`src/rtl/thrive_pe_rst_seq.sv`:
```
// Per-PE reset release sequencer and completion monitor.
// Staggers PE reset release, collects done flags, reports done/timeout.
module thrive_pe_rst_seq #(
    parameter int NUM_PE      = 4,
    parameter int STAGGER_CYC = 8,
    parameter int SYNC_STAGES = 2,
    parameter int TIMEOUT_W   = 32
) (
    input  logic                 sys_clk,
    input  logic                 sys_rstn,
    input  logic                 start,
    input  logic                 clr,
    input  logic [NUM_PE-1:0]    pe_en,
    input  logic [TIMEOUT_W-1:0] timeout_lmt,
    input  logic [NUM_PE-1:0]    pe_done,
    output logic [NUM_PE-1:0]    pe_rstn,
    output logic [NUM_PE-1:0]    done_vec,
    output logic                 busy,
    output logic                 all_done,
    output logic                 timeout,
    output logic [TIMEOUT_W-1:0] cyc_cnt
);

    typedef enum logic [2:0] {
        S_IDLE,
        S_REL,
        S_RUN,
        S_DONE,
        S_TMO
    } state_t;

    localparam int CW = (STAGGER_CYC > 1) ? $clog2(STAGGER_CYC) : 1;
    localparam logic [CW-1:0] STG_LAST = CW'(STAGGER_CYC - 1);

    state_t                state_q;
    state_t                state_d;
    logic [NUM_PE-1:0]     en_q;
    logic [NUM_PE-1:0]     rel_q;
    logic [NUM_PE-1:0]     rem_q;
    logic [CW-1:0]         stg_q;
    logic [NUM_PE-1:0]     dvec_q;
    logic [TIMEOUT_W-1:0]  cyc_q;
    logic [NUM_PE-1:0]     sync_q [SYNC_STAGES];

    logic [NUM_PE-1:0]     en_low;
    logic [NUM_PE-1:0]     rem_low;
    logic                  all_hit;
    logic                  tmo_hit;

    // Lowest set bit picks the next PE to release, in ascending order.
    assign en_low  = pe_en & (~pe_en + NUM_PE'(1));
    assign rem_low = rem_q & (~rem_q + NUM_PE'(1));
    assign all_hit = ((dvec_q & en_q) == en_q);
    assign tmo_hit = (timeout_lmt != '0) &&
                     (cyc_q == timeout_lmt - TIMEOUT_W'(1));

    // State register.
    always_ff @(posedge sys_clk or negedge sys_rstn) begin
        if (!sys_rstn) state_q <= S_IDLE;
        else           state_q <= state_d;
    end

    // Next-state logic; clr overrides everything, DONE beats TIMEOUT.
    always_comb begin
        state_d = state_q;
        if (clr) begin
            state_d = S_IDLE;
        end else begin
            unique case (state_q)
                S_IDLE: if (start) state_d = (pe_en == '0) ? S_DONE : S_REL;
                S_REL:  if (rem_q == '0) state_d = S_RUN;
                S_RUN: begin
                    if (all_hit)      state_d = S_DONE;
                    else if (tmo_hit) state_d = S_TMO;
                end
                S_DONE: state_d = S_DONE;
                S_TMO:  state_d = S_TMO;
                default: state_d = S_IDLE;
            endcase
        end
    end

    // Status outputs decoded from state.
    always_comb begin
        busy     = (state_q == S_REL) || (state_q == S_RUN);
        all_done = (state_q == S_DONE);
        timeout  = (state_q == S_TMO);
    end

    // Synchronizer chain on the asynchronous PE done flags.
    always_ff @(posedge sys_clk or negedge sys_rstn) begin
        if (!sys_rstn) begin
            for (int s = 0; s < SYNC_STAGES; s++) sync_q[s] <= '0;
        end else begin
            sync_q[0] <= pe_done;
            for (int s = 1; s < SYNC_STAGES; s++) sync_q[s] <= sync_q[s-1];
        end
    end

    // Release schedule, sticky done capture and RUN cycle counter.
    always_ff @(posedge sys_clk or negedge sys_rstn) begin
        if (!sys_rstn) begin
            en_q   <= '0;
            rel_q  <= '0;
            rem_q  <= '0;
            stg_q  <= '0;
            dvec_q <= '0;
            cyc_q  <= '0;
        end else if (clr) begin
            en_q   <= '0;
            rel_q  <= '0;
            rem_q  <= '0;
            stg_q  <= '0;
            dvec_q <= '0;
            cyc_q  <= '0;
        end else begin
            unique case (state_q)
                S_IDLE: begin
                    if (start) begin
                        en_q  <= pe_en;
                        rel_q <= en_low;
                        rem_q <= pe_en & ~en_low;
                        stg_q <= '0;
                    end
                end
                S_REL: begin
                    if (rem_q != '0) begin
                        if (stg_q == STG_LAST) begin
                            rel_q <= rel_q | rem_low;
                            rem_q <= rem_q & ~rem_low;
                            stg_q <= '0;
                        end else begin
                            stg_q <= stg_q + CW'(1);
                        end
                    end
                end
                S_RUN: begin
                    if (cyc_q != '1) cyc_q <= cyc_q + TIMEOUT_W'(1);
                end
                default: ;
            endcase
            if (state_q == S_REL || state_q == S_RUN)
                dvec_q <= dvec_q | (sync_q[SYNC_STAGES-1] & en_q & rel_q);
        end
    end

    assign pe_rstn  = rel_q;
    assign done_vec = dvec_q;
    assign cyc_cnt  = cyc_q;

endmodule
```
`config.mk`:
```
export PLATFORM = ihp-sg13g2
export DESIGN_NAME = thrive_pe_rst_seq
export DESIGN_NICKNAME = d
export VERILOG_FILES = /design/src/rtl/thrive_pe_rst_seq.sv
export SDC_FILE = /design/constraint.sdc
export NUM_CORES = 1
export LEC_CHECK = 0
export ABC_AREA = 0
export BUFFER_PORTS_ARGS = -buffer_cell sg13g2_buf_2
export CAP_MARGIN = 20
export CORE_MARGIN = 25
export CORE_UTILIZATION = 55
export DETAILED_ROUTE_END_ITERATION = 10
export MAX_ROUTING_LAYER = Metal4
export PLACE_DENSITY = 0.83
export SYNTH_ARGS = -nofsm -noshare
export SYNTH_HDL_FRONTEND = slang
export SYNTH_SLANG_ARGS = --single-unit
```
`constraint.sdc`:
```
create_clock -name sys_clk -period 3.8 [get_ports sys_clk]
set_clock_uncertainty 0.1 [all_clocks]
set_input_delay 0.95 -clock sys_clk [delete_from_list [all_inputs] [get_ports sys_clk]]
set_output_delay 0.95 -clock sys_clk [all_outputs]
set_load 0.03 [all_outputs]
```
After elaboration in Yosys (flattened, before gate mapping)

Index checks and enable logic that the tools add are counted.

Register bits after elaboration: 62
Input bits: 44
Output and inout bits: 43
Word-level logic and storage cells: 88

$add $sub $neg: 5
Equal/unequal tests: 13
Multiplexer cells: 30
Bitwise logic cells: 13
Reductions and logical operators: 18

Operator list:

| cell                                                   | count |
|---|---|
| two-way mux 32 bit                                     | 3 |
| two-way mux 4 bit                                      | 13 |
| adder 32 x 1 -> 32 bit (second input constant)         | 1 |
| equality test 32 bit                                   | 1 |
| inequality test 32 bit (second input constant)         | 1 |
| nonzero test 32 bit                                    | 1 |
| subtractor 32 x 1 -> 32 bit (second input constant)    | 1 |
| AND 4 bit                                              | 7 |
| two-way mux 3 bit                                      | 9 |
| NOT 4 bit                                              | 4 |
| case mux 4 bit (2 select lines)                        | 2 |
| case mux 3 bit (5 select lines)                        | 1 |
| nonzero test 2 bit                                     | 5 |
| adder 4 x 1 -> 4 bit (second input constant)           | 2 |
| zero test 4 bit                                        | 2 |
| bitwise OR 4 bit                                       | 2 |
| equality test 3 x 2 -> 1 bit (second input constant)   | 2 |
| equality test 3 bit (second input constant)            | 2 |
| inequality test 3 x 2 -> 1 bit (second input constant) | 2 |
| inequality test 3 bit (second input constant)          | 2 |
| case mux 3 bit (2 select lines)                        | 1 |
| AND reduction 3 bit                                    | 2 |
| equality test 4 bit                                    | 1 |
| inequality test 4 bit (second input constant)          | 1 |
| 10 further kinds                                       | 11 |

Logic depth before layout (Yosys ltp)

Gate-level depths: netlist of the first run.

Depth in word-level cells: 9
Depth in mapped cells: 11
Depth with buffers taken out: 8

Least setup slack after synthesis of the first run

OpenSTA, ideal clock, no wires.

Kind: input port to flip-flop
From: input port timeout_lmt[1]
To: register state_q[2]
Library setup time: 117 ps
Data arrival time: 2507 ps
Data required time: 3583 ps
Path slack: 1076 ps
Cell stages on the path: 11
Cell sequence: buf_8 or4_1 buf_4 or4_1 buf_4 or4_1 mux2_1 nor4_2 nand4_1 nor4_2 a21o_1

Cells in the longest elaborated chain, start to end: 5

Ends and longest elaborated chain:

| item                                | RTL line | text |
|---|---|---|
| from (decl)                         | 14       | `input logic [TIMEOUT_W-1:0] timeout_lmt,` |
| subtractor 32 x 1 -> 32 bit         | 55       | `(cyc_q == timeout_lmt - TIMEOUT_W'(1));` |
| equality test 32 bit                | 55       |  |
| logical AND 1 bit (*)               | 54       | `assign tmo_hit = (timeout_lmt != '0) &&` |
| inequality test 4 bit (no line) (*) | --       |  |
| AND reduction 3 bit (no line) (*)   | --       |  |
| to (signal assigned)                | 60       | `else state_q <= state_d;` |
| to (decl)                           | 35       | `state_t state_q;` |

Every way passes the cells marked *; elsewhere a longest branch is shown, timed or not.
A chain may end at the register's enable or synchronous reset.

Worst setup path after layout of the first run

Same ends and word-level chain as after synthesis.

==> results of run 1 <==
per-layer routing:
layer   up-vias  track usage
Metal1     1954            -
Metal2     1706        0.205
Metal3      105        0.112
Metal4        0     0.000639
Metal5        -            -
metrics by stage:
stage          worst slack, ns  utilization  total power [µW]
3_5_place_dp             0.859        0.616              1180
3_3_place_gp             0.900        0.616              1170
2_1_floorplan             1.08            -              1100
5_1_grt                   1.11        0.647              1740
6_report                  1.18        0.647              1670
4_1_cts                   1.19        0.647              1680
cell families after synthesis:
logic type	count (synthesis)	synth area share
flops	61	0.405
simple gates	254	0.324
xor+xnor	56	0.110
buf+inv	53	0.0541
mux	10	0.0273
compound gates	59	0.0803
path summary, 6_finish.rpt:
path	cells past startpoint	to	start
hold / removal	0	sync_q[0]	sync_q[4]
setup reg to reg	7	cyc_cnt[25]	cyc_cnt[10]
hold reg to reg	0	sync_q[0]	sync_q[4]
min in group asynchronous	1	cyc_cnt[23]	sys_rstn
setup / recovery	9	state_q[2]	timeout_lmt[1]
max in group asynchronous	4	cyc_cnt[1]	sys_rstn
flip-flops by register name, summed over array words and instances (netlist names):
signal    cells
done_vec      4
en_q          4
cyc_cnt      32
sync_q        8
state_q       3
stg_q         3
rem_q         3
pe_rstn       4
cell type report:
class / count / share of cell area
Multi-Input combinational cell: 379 / 0.473
Sequential cell: 61 / 0.354
Clock inverter: 3 / 0.00193
Clock buffer: 17 / 0.0464
Inverter: 22 / 0.0142
Timing Repair Buffer: 108 / 0.111
critical path, stage by stage:
cell and delay [ns]:
buf_2 0.09, or4_1 0.33, or4_1 0.31, or4_1 0.25
mux2_1 0.15, nor4_2 0.14, nand4_1 0.16, nor4_2 0.21
a21o_1 0.14
cells in the final DEF, fill, tap and decap left out, drive strengths merged, types with 9 or more instances in the layout:
cell	Yosys	final
mux2	9	9
o21ai	21	21
nor4	20	20
xnor2	29	29
buf	31	125
inv	22	25
dfrbpq	61	61
nand4	16	16
nand2	37	37
nor2b	10	10
a21oi	20	20
nor3	37	37
nand2b	10	10
and2	11	11
nor2	57	57
xor2	27	27
nand3	22	22
power by group:
group / internal [µW] / switching [µW]
sequential: 919 / 21.9
combinational: 84.3 / 142
clock: 319 / 182
==> reports/metrics.yaml, run 1 <==
sta:
  hold_slack_ns: 0.0936
  hold_viol: 0
  max_freq_mhz: 381
  slew_headroom: 0.833
  tightestPinTransition_ns: 0.418
  period_share: 0.690
  grt_setup_unrepaired: "no"
  tns_ns: 0
  slew_viol_final: 0
  setup-violations-final: 0
  layout_min_cycle_time_ns: 2.62
  drv_fanout: 1
route:
  avgViaCountPerCell: 6.38
  wl_per_cell_um: 26.8
  drt_iter0_markers: 289
  metal3WireLength_um: 6520
  wl_um: 15800
  drt_pre_antenna_iters: 4
  drc: 0
  drtAntennaViolNets: 0
  via_count: 3765
  wl_metal2_um: 8740
  routed.top_layer: "Metal4"
  dr_wl_metal4_um: 547
place:
  place_area_um2: 8050
  post-place-cells: 570
  portBuffers: 86
  place_hpwl_um: 12900
  place_congestion: 0.647
die:
  start_util: 0.565
  n_tap_cell: 0
  rows: 30
  dieArea_um2: 27500
  ios: 87
  core_um2: 13100
  die_y_um: 166
  dieWidth_um: 166
global_route:
  gr-total-overflow: 0
  grt_pass1_vias: 3724
  grt_start_max_net_pins: 17
  grt_first_pass_wirelength_um: 24700
  antenna_found_initial: 0
  grt_usage: 0.106
pwr:
  pwr_density_cell_nw_per_um2: 197
  peakVddDrop_mv: 1.29
  leakage_uw: 0.332
yosys:
  syn_avg_cell_area_um2: 15.0
  synth.yosys.seq_area_share: 0.405
  synth_nets: 537
  synth_top_area_cell: "dfrbpq_1"
  yosys-top-cells-count: "dfrbpq_1, nor2_1, nand2_1, nor3_1, xnor2_1"
  syn_area_um2: 7380
  synth_most_common_cell: "dfrbpq_1"
  ys_types: 30
  synth_top_area_frac: 0.405
  ys_top_cells_by_area: "dfrbpq_1, xnor2_1, nor2_1, xor2_1, nor3_1"
  synthCells: 493
  synth_seq_cells: 61
  ys_warn_count: 1
  ys.flop_type: "dfrbpq_1"
clocking:
  numCtsBuffers: 17
  postCtsHoldBufs: 0
  clockRootBuffer: "buf_4"
  htree_levels: 4
  cts_tree: "done"
  clk_pin_slew_worst_paths_ns: 0.03
  cts.sinks: 61
  cts_max_path_buffers: 2
  clock_latency_ns: 0.33
  cts_resized: 0
  postCtsSetupRepairBufs: 0
critical_path:
  critPathKind: "primary input to flip-flop"
  r2r_slack_ns: 1.87
  critPathCaptureType: "flip-flop"
  worstPathArrival_ns: 2.73
  path_max_fanout: 7
  startpoint_type: "primary input"
  worstPathRequired_ns: 3.91
layout:
  fill_cells: 669
  synthToLayoutAreaGrowth_pct: 14.5
  seq_area_um2: 2990
  num_antenna_cells: 0
  layoutNonFillerInstCount: 590
  fin_nets: 633
  multi_input_area_um2: 4000
  drive_above_1_share: 0.185
  stdcell_area_um2: 8450
status:
  status: "complete, but fails checks"
  violations: "max-fanout violations"
run:
  max_cap_viol_count: 0
min_path:
  hold_path.class: "flip-flop to flip-flop"
No activity file was read; power rests on OpenSTA's default activity.
==> inputs of run 2 (changes only) <==
Settings changed: CORE_UTILIZATION 55 to 51, PLACE_DENSITY 0.83 to 0.81.
Clock period 3.8 ns to 2.4 ns, I/O delays scaled along.
==> reports/metrics.yaml, run 2 (synthesis gave the netlist of run 1 again) <==
clocking:
  cts_tree: "done"
  clock_latency_ns: 0.32
  clk_pin_slew_worst_paths_ns: 0.03
  cts_max_path_buffers: 2
  postCtsSetupRepairBufs: 0
  cts.sinks: 61
  cts_resized: 0
  postCtsHoldBufs: 0
  numCtsBuffers: 17
  clockRootBuffer: "buf_4"
  htree_levels: 4
layout:
  layoutNonFillerInstCount: 609
  num_antenna_cells: 0
  mostFrequentLayoutCells: "buf_2, dfrbpq_1, nor2_1"
  fill_cells: 743
  largest_reg_flops: 32
  stdcell_area_um2: 8590
  seq_area_um2: 2990
  synthToLayoutAreaGrowth_pct: 16.4
  drive_above_1_share: 0.182
  multi_input_area_um2: 4000
  fin_nets: 652
  final_common_cell: "buf_2"
sta:
  slew_viol_final: 0
  hold_viol: 0
  slew_headroom: 0.847
  layout_min_cycle_time_ns: 2.16
  setup-violations-final: 0
  tightestPinTransition_ns: 0.384
  period_share: 0.902
  drv_fanout: 1
  hold_slack_ns: 0.0941
  max_freq_mhz: 462
  grt_setup_unrepaired: "no"
status:
  violations: "max-fanout violations"
  status: "complete, but fails checks"
place:
  portBuffers: 86
  post-place-cells: 589
  place_congestion: 0.680
  place_hpwl_um: 13400
  place_area_um2: 8190
pwr:
  peakVddDrop_mv: 3.10
  pwr_density_cell_nw_per_um2: 309
  leakage_uw: 0.383
critical_path:
  critPathCaptureType: "flip-flop"
  critPathKind: "primary input to flip-flop"
  path_max_fanout: 7
  timing.rr.end: "cyc_cnt[12]"
  reg2regPathDepth: 8
  worstPathArrival_ns: 2.27
  startpoint_type: "primary input"
  crit_start: "timeout_lmt[1]"
  r2r_slack_ns: 0.48
  worstPathRequired_ns: 2.51
  reg2reg_from: "cyc_cnt[10]"
  crit_end: "state_q[2]"
global_route:
  antenna_found_initial: 0
  grt_pass1_vias: 3828
  gr-total-overflow: 0
  grt_usage: 0.109
  grt_start_max_net_pins: 17
  grt_first_pass_wirelength_um: 25800
die:
  rows: 31
  dieWidth_um: 170
  n_tap_cell: 0
  ios: 87
  dieArea_um2: 29000
  start_util: 0.527
  core_um2: 14000
  die_y_um: 170
route:
  drc: 0
  wl_um: 16500
  drtAntennaViolNets: 0
  dr_wl_metal4_um: 877
  avgViaCountPerCell: 6.35
  metal3WireLength_um: 6810
  drt_pre_antenna_iters: 4
  drt_iter0_markers: 279
  wl_metal2_um: 8850
  wl_per_cell_um: 27.2
  via_count: 3865
run:
  max_cap_viol_count: 0
min_path:
  hold_path.class: "flip-flop to flip-flop"
==> run 2: how the worst min path moves through the flow <==
| stage | slack (ns) | start | depth (start not counted) | end |
|---|---|---|---|---|
| floorplan | 0.08 | sync_q[4] | 0 | sync_q[0] |
| global route | 0.1 | sync_q[5] | 0 | sync_q[1] |
| global placement | 0.08 | sync_q[4] | 0 | sync_q[0] |
| finish | 0.09 | sync_q[4] | 0 | sync_q[0] |
| CTS | 0.09 | sync_q[5] | 0 | sync_q[1] |
| detailed placement | 0.08 | sync_q[6] | 0 | sync_q[2] |
==> run 2: stage by stage <==
| stage | utilization | setup WS (ns) | power, µW | setup TNS, ns |
|---|---|---|---|---|
| final | 0.614 | 0.236 | 2650 | 0 |
| after floorplan | - | 0.0258 | 1730 | 0 |
| after CTS | 0.614 | 0.240 | 2660 | 0 |
| after detailed placement | 0.585 | -0.0930 | 1870 | -0.138 |
| after global routing | 0.614 | 0.129 | 2750 | 0 |
| after global placement | 0.585 | 0.0107 | 1860 | 0 |
==> run 2: report_power, final <==
part	switching [µW]	internal (µW)
sequential	40.6	1460
combinational	230	136
clock	285	504
total	556	2100
==> run 2: per-layer routing <==
metal / GRT usage / up-vias / part of all wire
Metal1: - / 1998 / -
Metal2: 0.207 / 1752 / 0.54
Metal3: 0.112 / 115 / 0.41
Metal4: 0.00547 / 0 / 0.053
Metal5: - / - / 0
==> run 2: area by class of cell <==
cell class,count,share of cell area
Clock buffer,17,0.0456
Multi-Input combinational cell,379,0.465
Inverter,22,0.0139
Sequential cell,61,0.348
Clock inverter,3,0.00190
Timing Repair Buffer,127,0.126
==> run 2: critical path: stages <==
cell,delay (ns)
buf_2,0.06
or4_1,0.26
nor4_2,0.30
a21oi_1,0.13
or4_1,0.22
a221oi_1,0.17
nand4_1,0.17
nor4_2,0.21
a21o_1,0.15
==> inputs of run 3 (changes only) <==
Settings changed: PLACE_DENSITY 0.81 to default, PLACE_DENSITY_LB_ADDON from default to 0.08.
==> reports/metrics.yaml, run 3 (synthesis gave the netlist of run 1 again) <==
status:
  status: "complete, but fails checks"
  violations: "max-fanout violations"
run:
  max_cap_viol_count: 0
clocking:
  cts.sinks: 61
  clock_latency_ns: 0.33
  postCtsHoldBufs: 0
  clockRootBuffer: "buf_4"
  numCtsBuffers: 17
  htree_levels: 4
  clk_pin_slew_worst_paths_ns: 0.03
  cts_resized: 0
  cts_max_path_buffers: 2
  postCtsSetupRepairBufs: 0
  cts_tree: "done"
route:
  wl_um: 16300
  drt_iter0_markers: 224
  drc: 0
  drt_pre_antenna_iters: 4
  avgViaCountPerCell: 6.23
  drtAntennaViolNets: 0
  wl_per_cell_um: 26.8
  via_count: 3790
critical_path:
  reg2reg_from: "cyc_cnt[10]"
  worstPathArrival_ns: 2.26
  reg2regPathDepth: 8
  startpoint_type: "primary input"
  path_max_fanout: 7
  r2r_slack_ns: 0.44
  worstPathRequired_ns: 2.52
  timing.rr.end: "cyc_cnt[11]"
  critPathKind: "primary input to flip-flop"
  critPathCaptureType: "flip-flop"
min_path:
  hold_path.class: "flip-flop to flip-flop"
  whs_endpoint: "sync_q[0]"
  worstHoldStart: "sync_q[4]"
  hold_path_depth: 0
place:
  place_hpwl_um: 13300
  portBuffers: 86
  place_congestion: 0.658
  post-place-cells: 588
die:
  dieWidth_um: 170
  n_tap_cell: 0
  dieArea_um2: 29000
  die_y_um: 170
  core_um2: 14000
  start_util: 0.527
  ios: 87
  rows: 31
layout:
  synthToLayoutAreaGrowth_pct: 16.3
  num_antenna_cells: 0
  final_common_cell: "buf_2"
  largest_reg_flops: 32
  mostFrequentLayoutCells: "buf_2, dfrbpq_1, nor2_1"
  fin_nets: 651
  layoutNonFillerInstCount: 608
  drive_above_1_share: 0.184
global_route:
  antenna_found_initial: 0
  grt_usage: 0.106
  gr-total-overflow: 0
  grt_start_max_net_pins: 17
  grt_first_pass_wirelength_um: 25200
  grt_pass1_vias: 3812
sta:
  drv_fanout: 1
  max_freq_mhz: 466
  hold_viol: 0
  slew_headroom: 0.830
  tightestPinTransition_ns: 0.426
  layout_min_cycle_time_ns: 2.14
  slew_viol_final: 0
  setup-violations-final: 0
  grt_setup_unrepaired: "no"
  tns_ns: 0
  hold_slack_ns: 0.0908
  period_share: 0.894
pwr:
  pwr_density_cell_nw_per_um2: 310
  peakVddDrop_mv: 8.36
  leakage_uw: 0.380
-- run 3: cell type report --
cell class / count / area, µm²
clock buffers: 17 / 392
clock inverters: 3 / 16.3
fillers: 760 / 5420
inverters: 22 / 120
multi-input cells: 379 / 4000
flip-flops and latches: 61 / 2990
repair buffers: 126 / 1080
-- run 3: worst max-delay path by stage --
stage	cells past startpoint	end	startpoint
global route	9	state_q[2]	timeout_lmt[0]
CTS	9	state_q[2]	timeout_lmt[0]
global placement	9	state_q[2]	timeout_lmt[0]
detailed placement	9	state_q[2]	timeout_lmt[0]
finish	9	state_q[2]	timeout_lmt[0]
floorplan	11	state_q[2]	timeout_lmt[1]
-- run 3: through the flow --
step                total power, µW  area (µm²)  utilization  setup WS (ns)
floorplan                      1730        7380            -         0.0258
global placement               1860        8180        0.584       0.000636
detailed placement             1870        8180        0.584        -0.0729
CTS                            2680        8590        0.613          0.265
global route                   2770        8590        0.613          0.130
finish                         2670        8590        0.613          0.255
-- run 3: worst max-delay path, stage by stage --
cell	delay, ns
buf_2	0.07
or4_1	0.26
nor4_2	0.30
a21oi_1	0.12
or4_1	0.20
a221oi_1	0.17
nand4_1	0.19
nor4_2	0.21
a21o_1	0.14
-- run 3: where the power goes --
group	internal (µW)	switching, µW
Sequential	1450	40.9
Combinational	136	227
Clock	505	302
-- run 3: per-layer routing --
metal | global-route usage | wire (µm) | vias to the layer above
Metal1 | - | - | 1994
Metal2 | 0.205 | 9350 | 1717
Metal3 | 0.111 | 6580 | 79
Metal4 | 0.000313 | 363 | 0
Metal5 | - | 0 | -
